**src/rtl/cop0_excp_ctrl_pkg.sv**
```systemverilog
// Shared constants for the coprocessor-0 exception sequencer: cause codes,
// FSM state encoding and the vector address helper.
package cop0_excp_ctrl_pkg;

  localparam int CPU_CAUSE_W   = 5;
  localparam int CPU_VEC_W     = 32;
  localparam int CPU_IVT_W     = 22;
  localparam int CPU_IVT_ALIGN = 10;

  localparam logic [CPU_CAUSE_W-1:0] CPU_EXC_INT = 5'd0;
  localparam logic [CPU_CAUSE_W-1:0] CPU_EXC_SYS = 5'd8;
  localparam logic [CPU_CAUSE_W-1:0] CPU_EXC_BRK = 5'd9;
  localparam logic [CPU_CAUSE_W-1:0] CPU_EXC_RI  = 5'd10;

  typedef enum logic [1:0] {
    ST_IDLE  = 2'd0,
    ST_FLUSH = 2'd1,
    ST_REDIR = 2'd2
  } state_t;

  // The cause offset stays below 1 KiB, so the add never disturbs the IVT bits.
  function automatic logic [CPU_VEC_W-1:0] vec_addr(
    input logic [CPU_IVT_W-1:0]   ivt,
    input logic [CPU_CAUSE_W-1:0] cause,
    input int                     shift
  );
    logic [CPU_VEC_W-1:0] base;
    logic [CPU_VEC_W-1:0] offs;
    base = {ivt, {CPU_IVT_ALIGN{1'b0}}};
    offs = CPU_VEC_W'(cause) << shift;
    return base + offs;
  endfunction

endpackage

```
**src/rtl/cop0_excp_ctrl_excp_prio.sv**
```systemverilog
// Combinational arbiter: picks the highest-priority pending event for p3
// and reports whether anything is to be taken.
import cop0_excp_ctrl_pkg::*;

module excp_prio (
  input  logic                   i_valid,
  input  logic                   i_ri,
  input  logic                   i_sys,
  input  logic                   i_brk,
  input  logic                   i_irq,
  input  logic                   i_ie,
  output logic                   o_take,
  output logic [CPU_CAUSE_W-1:0] o_cause
);

  logic irq_en;

  assign irq_en = i_irq & i_ie;

  // Interrupts also need a valid p3 so the saved EPC names a real instruction.
  always_comb begin
    o_take  = 1'b0;
    o_cause = CPU_EXC_INT;
    if (i_valid) begin
      if (i_ri) begin
        o_take  = 1'b1;
        o_cause = CPU_EXC_RI;
      end else if (i_sys) begin
        o_take  = 1'b1;
        o_cause = CPU_EXC_SYS;
      end else if (i_brk) begin
        o_take  = 1'b1;
        o_cause = CPU_EXC_BRK;
      end else if (irq_en) begin
        o_take  = 1'b1;
        o_cause = CPU_EXC_INT;
      end
    end
  end

endmodule

```
**src/rtl/cop0_excp_ctrl.sv**
```systemverilog
// Exception/interrupt sequencer: detects in IDLE, pulses the flush and
// CP0 save strobes for one cycle, then holds the fetch redirect until acked.
import cop0_excp_ctrl_pkg::*;

module cop0_excp_ctrl #(
  parameter int VEC_SHIFT = 3
) (
  input  logic                   clk,
  input  logic                   nrst,
  input  logic                   i_core_stall,
  input  logic [31:0]            i_pc_p3,
  input  logic                   i_bd_p3,
  input  logic                   i_valid_p3,
  input  logic                   i_ri_p3,
  input  logic                   i_sys_p3,
  input  logic                   i_brk_p3,
  input  logic                   i_irq,
  input  logic                   i_sr_ie,
  input  logic [CPU_IVT_W-1:0]   i_ivt,
  input  logic                   i_redir_ack,
  output logic                   o_drop_p1,
  output logic                   o_drop_p2,
  output logic                   o_drop_p3,
  output logic                   o_epc_we,
  output logic [31:0]            o_epc,
  output logic                   o_ie_save,
  output logic                   o_redir,
  output logic [CPU_VEC_W-1:0]   o_redir_addr,
  output logic [CPU_CAUSE_W-1:0] o_cause,
  output logic                   o_busy
);

  state_t                   state;
  logic                     take;
  logic [CPU_CAUSE_W-1:0]   prio_cause;
  logic [31:0]              epc_next;
  logic                     drop;
  logic                     epc_we;
  logic                     ie_save;
  logic                     redir;
  logic                     busy;
  logic [31:0]              epc;
  logic [CPU_VEC_W-1:0]     redir_addr;
  logic [CPU_CAUSE_W-1:0]   cause;

  excp_prio u_prio (
    .i_valid (i_valid_p3),
    .i_ri    (i_ri_p3),
    .i_sys   (i_sys_p3),
    .i_brk   (i_brk_p3),
    .i_irq   (i_irq),
    .i_ie    (i_sr_ie),
    .o_take  (take),
    .o_cause (prio_cause)
  );

  // A delay-slot instruction restarts at its branch; wraps below address 0.
  assign epc_next = i_bd_p3 ? (i_pc_p3 - 32'd4) : i_pc_p3;

  always_ff @(posedge clk or negedge nrst) begin
    if (!nrst) begin
      state      <= ST_IDLE;
      drop       <= 1'b0;
      epc_we     <= 1'b0;
      ie_save    <= 1'b0;
      redir      <= 1'b0;
      busy       <= 1'b0;
      epc        <= '0;
      redir_addr <= '0;
      cause      <= '0;
    end else begin
      case (state)
        ST_IDLE: begin
          if (!i_core_stall && take) begin
            cause      <= prio_cause;
            epc        <= epc_next;
            redir_addr <= vec_addr(i_ivt, prio_cause, VEC_SHIFT);
            drop       <= 1'b1;
            epc_we     <= 1'b1;
            ie_save    <= 1'b1;
            busy       <= 1'b1;
            state      <= ST_FLUSH;
          end
        end
        // Flush lasts exactly one cycle; stalls and acks have no effect here.
        ST_FLUSH: begin
          drop    <= 1'b0;
          epc_we  <= 1'b0;
          ie_save <= 1'b0;
          redir   <= 1'b1;
          state   <= ST_REDIR;
        end
        ST_REDIR: begin
          if (i_redir_ack) begin
            redir <= 1'b0;
            busy  <= 1'b0;
            state <= ST_IDLE;
          end
        end
        default: begin
          drop    <= 1'b0;
          epc_we  <= 1'b0;
          ie_save <= 1'b0;
          redir   <= 1'b0;
          busy    <= 1'b0;
          state   <= ST_IDLE;
        end
      endcase
    end
  end

  assign o_drop_p1    = drop;
  assign o_drop_p2    = drop;
  assign o_drop_p3    = drop;
  assign o_epc_we     = epc_we;
  assign o_epc        = epc;
  assign o_ie_save    = ie_save;
  assign o_redir      = redir;
  assign o_redir_addr = redir_addr;
  assign o_cause      = cause;
  assign o_busy       = busy;

endmodule

```
**config.mk**
```make
export PLATFORM = asap7
export DESIGN_NAME = cop0_excp_ctrl
export DESIGN_NICKNAME = d
export VERILOG_FILES = /design/src/rtl/cop0_excp_ctrl_pkg.sv /design/src/rtl/cop0_excp_ctrl_excp_prio.sv /design/src/rtl/cop0_excp_ctrl.sv
export SDC_FILE = /design/constraint.sdc
export NUM_CORES = 1
export LEC_CHECK = 0
export ABC_AREA = 1
export BUFFER_PORTS_ARGS = -buffer_cell BUFx2_ASAP7_75t_R
export CAP_MARGIN = 20
export CELL_PAD_IN_SITES_DETAIL_PLACEMENT = 0
export CELL_PAD_IN_SITES_GLOBAL_PLACEMENT = 1
export CORE_MARGIN = 1
export CORE_UTILIZATION = 41
export CORNER = BC
export CTS_BUF_LIST = BUFx4_ASAP7_75t_R
export DETAILED_ROUTE_END_ITERATION = 7
export GPL_TIMING_DRIVEN = 0
export PLACE_DENSITY = 0.84
export SYNTH_ARGS = -nofsm -noshare
export SYNTH_HDL_FRONTEND = slang
export SYNTH_SLANG_ARGS = --single-unit
export TNS_END_PERCENT = 1
```
**constraint.sdc**
```tcl
# times in ps, capacitances in fF
create_clock -name clk -period 205 [get_ports clk]
set_input_delay 20.5 -clock clk [delete_from_list [all_inputs] [get_ports clk]]
set_output_delay 20.5 -clock clk [all_outputs]
set_load 10 [all_outputs]
```
==> results of run 1 <==
## cell usage after synthesis (all sizes together)
| cell type | instances | area share |
|---|---|---|
| XOR2 | 12 | 0.033 |
| OR2 | 2 | 0.0030 |
| AND2 | 18 | 0.027 |
| NOR3 | 9 | 0.027 |
| AND3 | 27 | 0.041 |
| INV | 83 | 0.064 |
| OR5 | 1 | 0.0020 |
| AO21 | 45 | 0.070 |
| OA21 | 3 | 0.0053 |
| TIELO | 1 | 0.00076 |
| AOI22 | 2 | 0.0050 |
| XNOR2 | 7 | 0.020 |
| TIEHI | 1 | 0.00076 |
| OR4 | 2 | 0.0035 |
| AO22 | 1 | 0.0023 |
| AND4 | 1 | 0.0018 |
| BUF | 33 | 0.063 |
| NAND2 | 47 | 0.075 |
| NOR2 | 47 | 0.073 |
| OAI21 | 17 | 0.034 |
| DFFASRHQN | 62 | 0.41 |
| AOI21 | 8 | 0.016 |
| NAND3 | 8 | 0.024 |
## registers in the layout, summed over array words and instances, names as in the netlist
| register | flops |
|---|---|
| o_epc | 32 |
| o_redir_addr | 25 |
| state | 2 |
| o_busy | 1 |
| o_ie_save | 1 |
| o_redir | 1 |
## critical path: stages (launching register included)
cell	delay, ps
DFFASRHQNx1	46
AND4x1	23
BUFx2	25
NAND2x2	16
BUFx4f	22
OR4x1	24
BUFx2	15
OAI21x1	5
## layout by cell type (no fill, tap or decap)
cell type    instances
AND2x2              18
AND3x1              27
AND4x1               1
AO21x1              39
AO21x2               6
AO22x1               1
AOI21x1              8
AOI22x1              2
BUFx12f              5
BUFx2              192
BUFx3                1
BUFx4                9
BUFx4f               3
BUFx6f               2
DFFASRHQNx1         62
INVx1               79
INVx2                7
INVx3                1
INVx4                3
NAND2x1             43
NAND2x2              4
NAND3x1              7
NAND3x2              1
NOR2x1              45
NOR2x2               2
NOR3x1               8
NOR3x2               1
OA21x2               3
OAI21x1             17
OR2x2                2
OR4x1                2
OR5x1                1
TIEHIx1             62
TIELOx1              9
XNOR2x1              1
XNOR2x2              6
XOR2x2              12
## cell families after synthesis
kind of cell,after synthesis
compound gates,76
xor+xnor,19
buf+inv,116
flops,62
other cells,2
simple gates,162
## power breakdown
group          internal [W]  switching, W  total [W]
Sequential         0.000783     0.0000866   0.000870
Combinational      0.000580       0.00134    0.00192
Clock              0.000119      0.000180   0.000299
## per-stage QoR
stage                     worst slack (ps)  utilization  instance area [µm²]  total power, W
after floorplan                       35.4            -                 60.8         0.00239
after global placement                25.4        0.530                 72.7         0.00279
after detailed placement              25.1        0.530                 72.7         0.00280
after CTS                             12.0        0.560                 76.9         0.00311
after global routing                  6.24        0.562                 77.1         0.00318
final                                 12.4        0.562                 77.1         0.00309
## metal layers
layer,share of wire,global-route usage,vias to the layer above
M1,-,-,1753
M2,0.39,0.188,2335
M3,0.47,0.169,244
M4,0.099,0.0300,64
M5,0.044,0.0327,0
M6,0,0,0
M7,0,0,-
## worst paths after layout
check,from,end,cells after the start
worst max-delay path,state[0],o_redir_addr[3],7
worst min-delay path,i_pc_p3[8],o_epc[8],3
worst min register to register,o_redir_addr[3],o_redir_addr[3],1
min in group asynchronous,nrst,state[1],1
worst max register to register,state[0],o_redir_addr[3],7
max in group asynchronous,nrst,o_epc[26],1
## what timing repair did
item	4_1_cts	5_1_grt
hold endpoints to repair	39	3
hold buffers	38	3
setup buffers	0	0
resized for setup	0	0
## area by class of cell
cell class                 instances  area share
clock inverter                     7     0.00624
tap                               86      0.0325
tie                               71      0.0403
multi-input combinational        257       0.348
buffer                            33      0.0473
sequential                        62       0.305
clock buffer                       9      0.0119
inverter                          83      0.0482
timing repair buffer             170       0.161
==> impl_metrics.csv, run 1 <==
group,metric,value,unit
yosys,synth_comb_area_leader,"simple AND/OR/NAND/NOR gates",
routing,drc,0,
floorplanning,ioPinCount,141,
routing,final_antenna_net_count,0,
layout,seq_area,23.5,µm²
sta,fin_crit_sh,0.940,
cts,cts_buffers,9,
sta,slew_viol_final,0,
layout,nets,752,
place,post-place-cells,721,
cts,tritoncts,"built",
outcome,status,"complete, no violations",
critical_path,critical_path_class,"flip-flop to flip-flop",
floorplanning,die_area,192,µm²
yosys,syn_inst,437,
sta,rsz0062_at_grt,"false",
grt,grt_pass1_wl,2090,µm
min_path,hold_class,"primary input to flip-flop",
run,drv_cap,0,
critical_path,reg2reg_slack,12,ps
yosys,synth_fa_ha_area_frac,0,
routing,wl_m4,132,µm
sta,hold_ws,2.56,ps
sta,fmax,5190,MHz
critical_path,start_kind,"flip-flop",
routing,drtPass1Iterations,4,
layout,multiInputGateArea,26.8,µm²
sta,final_hold_viol_count,0,
yosys,ys_warn_count,1,
sta,finalSetupViolCount,0,
grt,grt_usage,0.0852,
power_and_ir_drop,peakVddDrop,14600,µV
cts,htree_levels,3,
place,dp_hpwl,1060,µm
sta,finalClockSkew,1.95,ps
yosys,ys_seq_elements,62,
power_and_ir_drop,power.density,40100,nW/µm²
floorplanning,die_h,13.9,µm
cts,cts_sinks,62,
floorplanning,initial_core_util,0.421,
yosys,synth_xor_area_frac,0.0530,
cts,clkLatencyLatePin,46,ps
critical_path,end_kind,"flip-flop",
routing,num_vias,4396,
cts,clk_path_buf_depth,2,
cts,path_clk_slew,18,ps
place,io_buffers,129,
floorplanning,die_x,13.9,µm
yosys,synth.distinct_cells,35,
layout,diodes,0,
yosys,synth_area_per_cell,0.132,µm²
sta,tns,0,ps
sta,tightestPinTransition,216,ps
cts,cts-root-buf,"BUFx4",
power_and_ir_drop,p_leak,39.2,nW
yosys,synth-seq-area-share,0.407,
layout,areaGrowthSynthToFinish,33.4,%
routing,wl_m3,620,µm
floorplanning,core_area,137,µm²
grt,grt_max_degree,63,
grt,grt_pass1_vias,4318,
routing,drt-total-wl,1330,µm
yosys,yosys.area_share.simple,0.279,
floorplanning,row_count,43,
critical_path,cp.arrival,225,ps
critical_path,cp_data_required_time,237,ps
critical_path,cp_max_fo,10,
sta,layout_min_cycle_time,193,ps
layout,drive_gt1_frac,0.402,
routing,drt_iter0_markers,55,
place,gp_congestion,0.557,
routing,wl_m2,517,µm
yosys,synth_area,57.8,µm²
routing,vias_per_cell,5.65,
sta,maxSlewHeadroom,0.325,
layout,fin_cells,778,
grt,grt_overflow,0,
yosys,synth_compound_area_frac,0.133,
routing,detail_route.wl_per_cell,1.71,µm
layout,n_fill_cell,782,
No activity file was read; power rests on OpenSTA's default activity.
==> run 2, diff against run 1 <==
- REMOVE_ABC_BUFFERS: unset -> 1
==> run 2 against run 1 <==
Cell count shrank 3.3%. Flip-flop and latch count stayed put. Critical endpoint is now o_epc[7]. Maximum frequency down 1.2%. Total power fell by 1.3%.
==> impl_metrics.csv, run 2 (synthesized netlist as in run 1, its figures left out) <==
group,metric,value,unit
layout,final_util,0.542,
routing,drtPass1Iterations,5,
floorplanning,initial_core_util,0.421,
sta,slew_viol_final,0,
min_path,min_from,"i_pc_p3[4]",
sta,maxSlewHeadroom,0.352,
layout,nets,726,
layout,final_common_cell,"BUFx2",
routing,wl_m3,629,µm
routing,drt_iter0_markers,96,
min_path,hold_class,"primary input to flip-flop",
critical_path,slowest_delay,53,ps
routing,wl_m4,171,µm
grt,grt_pass1_wl,2160,µm
sta,layout_min_cycle_time,195,ps
routing,final_antenna_net_count,0,
floorplanning,die_x,13.9,µm
routing,detail_route.wl_per_cell,1.86,µm
cts,cts-root-buf,"BUFx4",
sta,fin_crit_sh,0.951,
critical_path,r2r-start,"state[0]",
sta,tns,0,ps
critical_path,critical_path.cell_chain,"AND4x2 > BUFx3 > NAND2x2 > AO21x1 > OAI21x1",
grt,grt_usage,0.0891,
critical_path,crit_start,"state[0]",
critical_path,critical_path_class,"flip-flop to flip-flop",
cts,cts_sinks,62,
sta,hold_ws,2.86,ps
layout,seq_area,23.5,µm²
critical_path,cp_max_fo,17,
layout,multiInputGateArea,27.5,µm²
cts,clkLatencyLatePin,46,ps
sta,tightestPinTransition,207,ps
layout,n_fill_cell,750,
place,dpl_worst_slack,-151,ps
routing,wl_m2,527,µm
critical_path,worst_path_max_delay_cell,"DFFASRHQNx1",
routing,num_vias,4517,
place,post_dp_cell_area,69.2,µm²
place,gp_congestion,0.552,
floorplanning,core_area,137,µm²
grt,grt_pass1_vias,4262,
layout,areaGrowthSynthToFinish,28.7,%
outcome,status,"complete, no violations",
cts,clk_path_buf_depth,2,
routing,vias_per_cell,6.01,
sta,setup_slack,10.1,ps
layout,largest_reg_flops,32,
cts,path_clk_slew,16,ps
layout,design_area,74.4,µm²
critical_path,end_kind,"flip-flop",
sta,finalClockSkew,2.71,ps
routing,drc,0,
floorplanning,die_area,192,µm²
power_and_ir_drop,p_leak,35.4,nW
sta,rsz0062_at_grt,"false",
layout,diodes,0,
routing,drt-total-wl,1400,µm
floorplanning,row_count,43,
grt,grt_overflow,0,
critical_path,cp.arrival,226,ps
place,io_buffers,131,
sta,fmax,5130,MHz
layout,drive_gt1_frac,0.378,
cts,tritoncts,"built",
critical_path,start_kind,"flip-flop",
floorplanning,ioPinCount,141,
place,dp_hpwl,938,µm
grt,grt_max_degree,63,
run,drv_cap,0,
layout,layout_common_cells,"170 x BUFx2, 79 x INVx1, 62 x DFFASRHQNx1, 62 x TIEHIx1, 45 x NOR2x1",
cts,cts_buffers,9,
floorplanning,die_h,13.9,µm
power_and_ir_drop,power.density,41000,nW/µm²
cts,htree_levels,3,
sta,finalSetupViolCount,0,
power_and_ir_drop,peakVddDrop,10900,µV
critical_path,cp_data_required_time,236,ps
sta,final_hold_viol_count,0,
run 2: cell type report:
type	count	area share
timing repair buffer	172	0.169
sequential	62	0.316
clock buffer	12	0.0165
tap	86	0.0337
clock inverter	4	0.00372
inverter	83	0.0500
tie	71	0.0417
multi-input combinational	262	0.369
run 2: per-layer routing:
layer	global-route usage	part of all wire
M7	0	0
M6	0	0
M5	0.0345	0.047
M4	0.0363	0.12
M3	0.168	0.45
M2	0.201	0.38
run 2: path summary, 6_finish.rpt:
| kind | end | slack, ps | depth (start not counted) |
|---|---|---|---|
| max in group asynchronous | o_epc[2] | 151 | 1 |
| hold reg to reg | o_epc[2] | 38 | 1 |
| setup / recovery | o_epc[7] | 10 | 5 |
| min in group asynchronous | o_redir_addr[28] | 17 | 1 |
| hold / removal | o_epc[4] | 3 | 4 |
| setup reg to reg | o_epc[7] | 10 | 5 |
run 2: worst max-delay path, delay by kind of cell (launching register included):
kind                   cells  cell delay, ps
flip-flops                 1              53
AND/OR/NAND/NOR            2              65
AO/OA/AOI/OAI              2              33
buffers and inverters      1              22
run 2: stage by stage:
stage / cells / total power [W]
after floorplan: 473 / 0.00230
after global placement: 690 / 0.00272
after detailed placement: 690 / 0.00273
after CTS: 751 / 0.00307
after global routing: 752 / 0.00314
final: 752 / 0.00305
run 2: repair_timing:
action,CTS,global route
cloned,4,1
setup buffers,2,0
endpoints found under the setup margin,60,15
hold buffers,39,0
resized for setup,5,0
endpoints found under the hold margin,40,0
pin swaps,3,1
run 2: power breakdown:
| group | switching [W] | internal, W | leakage (nW) |
|---|---|---|---|
| sequential | 0.0000876 | 0.000784 | 7.13 |
| combinational | 0.00134 | 0.000528 | 27.2 |
| clock | 0.000166 | 0.000148 | 1.09 |
| total | 0.00159 | 0.00146 | 35.4 |
==> run 3, diff against run 2 <==
- CELL_PAD_IN_SITES_GLOBAL_PLACEMENT: 1 -> 2
- CORE_UTILIZATION: 41 -> 34
- PLACE_DENSITY: 0.84 -> 0.85
==> run 3 against run 2 <==
First-iteration DRC count fell by 41%. Maximum frequency rose by 0.81%. Count of clock-buffer cells in the layout decreased by 1. Combinational power barely moved. Global-route usage down 1.2 points. Clock skew about the same. Largest power group unchanged.
==> impl_metrics.csv, run 3 (synthesized netlist as in run 1, its figures left out) <==
group,metric,value,unit
layout,final_common_cell,"BUFx2",
grt,grt_max_degree,63,
critical_path,start_kind,"flip-flop",
sta,tightestPinTransition,205,ps
routing,num_vias,4474,
sta,final_hold_viol_count,0,
grt,grt_usage,0.0772,
grt,grt_pass1_wl,2190,µm
grt,grtUsagem3,0.143,
floorplanning,core_area,164,µm²
routing,drc,0,
sta,slew_viol_final,0,
sta,finalClockSkew,2.68,ps
grt,grt_use_m2,0.183,
sta,fmax,5170,MHz
run,drv_cap,0,
sta,maxSlewHeadroom,0.358,
cts,clkLatencyLatePin,46,ps
cts,cts-root-buf,"BUFx4",
sta,rsz0062_at_grt,"false",
grt,grt_overflow,0,
power_and_ir_drop,p_leak,35.5,nW
layout,largest_reg_flops,32,
routing,final_antenna_net_count,0,
place,dp_hpwl,988,µm
grt,grt_pass1_vias,4307,
critical_path,cp.arrival,227,ps
place,post_dp_cell_area,69.4,µm²
layout,drive_gt1_frac,0.379,
floorplanning,die_x,15.0,µm
floorplanning,die_h,15.0,µm
place,dpl_worst_slack,-149,ps
layout,design_area,74.7,µm²
cts,cts_buffers,9,
sta,setup_slack,11.7,ps
sta,finalSetupViolCount,0,
layout,fin_cells,761,
critical_path,cp_data_required_time,238,ps
power_and_ir_drop,power.density,40900,nW/µm²
cts,path_clk_slew,17,ps
floorplanning,initial_core_util,0.351,
critical_path,critical_path_class,"flip-flop to flip-flop",
floorplanning,die_area,226,µm²
critical_path,end_kind,"flip-flop",
routing,drt-total-wl,1430,µm
layout,layout_common_cells,"171 x BUFx2, 79 x INVx1, 62 x DFFASRHQNx1, 62 x TIEHIx1, 45 x NOR2x1",
grt,grt.m4_usage,0.0249,
sta,fin_crit_sh,0.943,
layout,areaGrowthSynthToFinish,29.2,%
cts,cts_sinks,62,
cts,tritoncts,"built",
grt,gr-max-usage-layer,"M2",
power_and_ir_drop,p_total,0.00305,W
floorplanning,row_count,47,
sta,hold_ws,2.63,ps
place,gp_congestion,0.554,
layout,nets,727,
cts,htree_levels,3,
min_path,hold_class,"primary input to flip-flop",
sta,layout_min_cycle_time,193,ps
outcome,status,"complete, no violations",
critical_path,cp_max_fo,17,
routing,vias_per_cell,5.88,
floorplanning,ioPinCount,141,
routing,detail_route.wl_per_cell,1.88,µm
place,post-place-cells,698,
power_and_ir_drop,peakVddDrop,6540,µV
cts,clk_path_buf_depth,2,
routing,drtPass1Iterations,4,
layout,diodes,0,
routing,drt_iter0_markers,57,
layout,n_fill_cell,921,
place,io_buffers,131,
## run 3: changes by cell type in the layout (fill, tap and decap cells not counted), sizes merged
| cell | previous run | this run |
|---|---|---|
| INV | 87 | 88 |
## run 3: worst max-delay path, stage by stage, from the launching register on
cell and delay, ps:
DFFASRHQNx1 53, AND4x2 35, BUFx3 22, NAND2x2 30, AO21x1 27, OAI21x1 6
## run 3: area by class of cell
class	count	area, µm²	area share
timing repair buffer	173	12.6	0.169
multi-input combinational	262	27.5	0.368
clock buffer	11	1.12	0.0150
inverter	83	3.73	0.0500
clock inverter	5	0.335	0.00449
tie	71	3.11	0.0416
tap	94	2.74	0.0367
sequential	62	23.5	0.315
## run 3: path summary, 6_finish.rpt
check	start	slack, ps	end	depth (start not counted)
setup reg to reg	state[0]	12	o_epc[4]	5
hold reg to reg	o_redir_addr[3]	38	o_redir_addr[3]	1
hold / removal	i_pc_p3[29]	3	o_epc[29]	4
setup / recovery	state[0]	12	o_epc[4]	5
max in group asynchronous	nrst	153	o_epc[6]	1
min in group asynchronous	nrst	15	o_redir_addr[12]	1
## run 3: per-stage QoR
stage / utilization / TNS (ps)
detailed placement: 0.422 / -7114
CTS: 0.453 / 0
floorplan: - / -3474
global placement: 0.422 / -7012
finish: 0.454 / 0
global route: 0.454 / 0
## run 3: what timing repair did
action	CTS	global route
cloned	4	1
endpoints found under the setup margin	60	20
pin swaps	3	1
endpoints found under the hold margin	41	0
resized for setup	5	1
hold buffers	40	0
setup buffers	2	0
## run 3: power by group
part	switching [W]	internal [W]	leakage [nW]
Clock	0.000174	0.000137	1.05
Combinational	0.00134	0.000528	27.3
Sequential	0.0000886	0.000783	7.13
Total	0.00160	0.00145	35.5
## run 3: routing by layer
metal  vias to the layer above  share of wire  routed length [µm]
M1                        1711              -                   -
M2                        2427           0.42                 597
M3                         274           0.44                 627
M4                          62           0.10                 145
M5                           0          0.043                  62
M6                           0              0                   0
M7                           -              0                   0
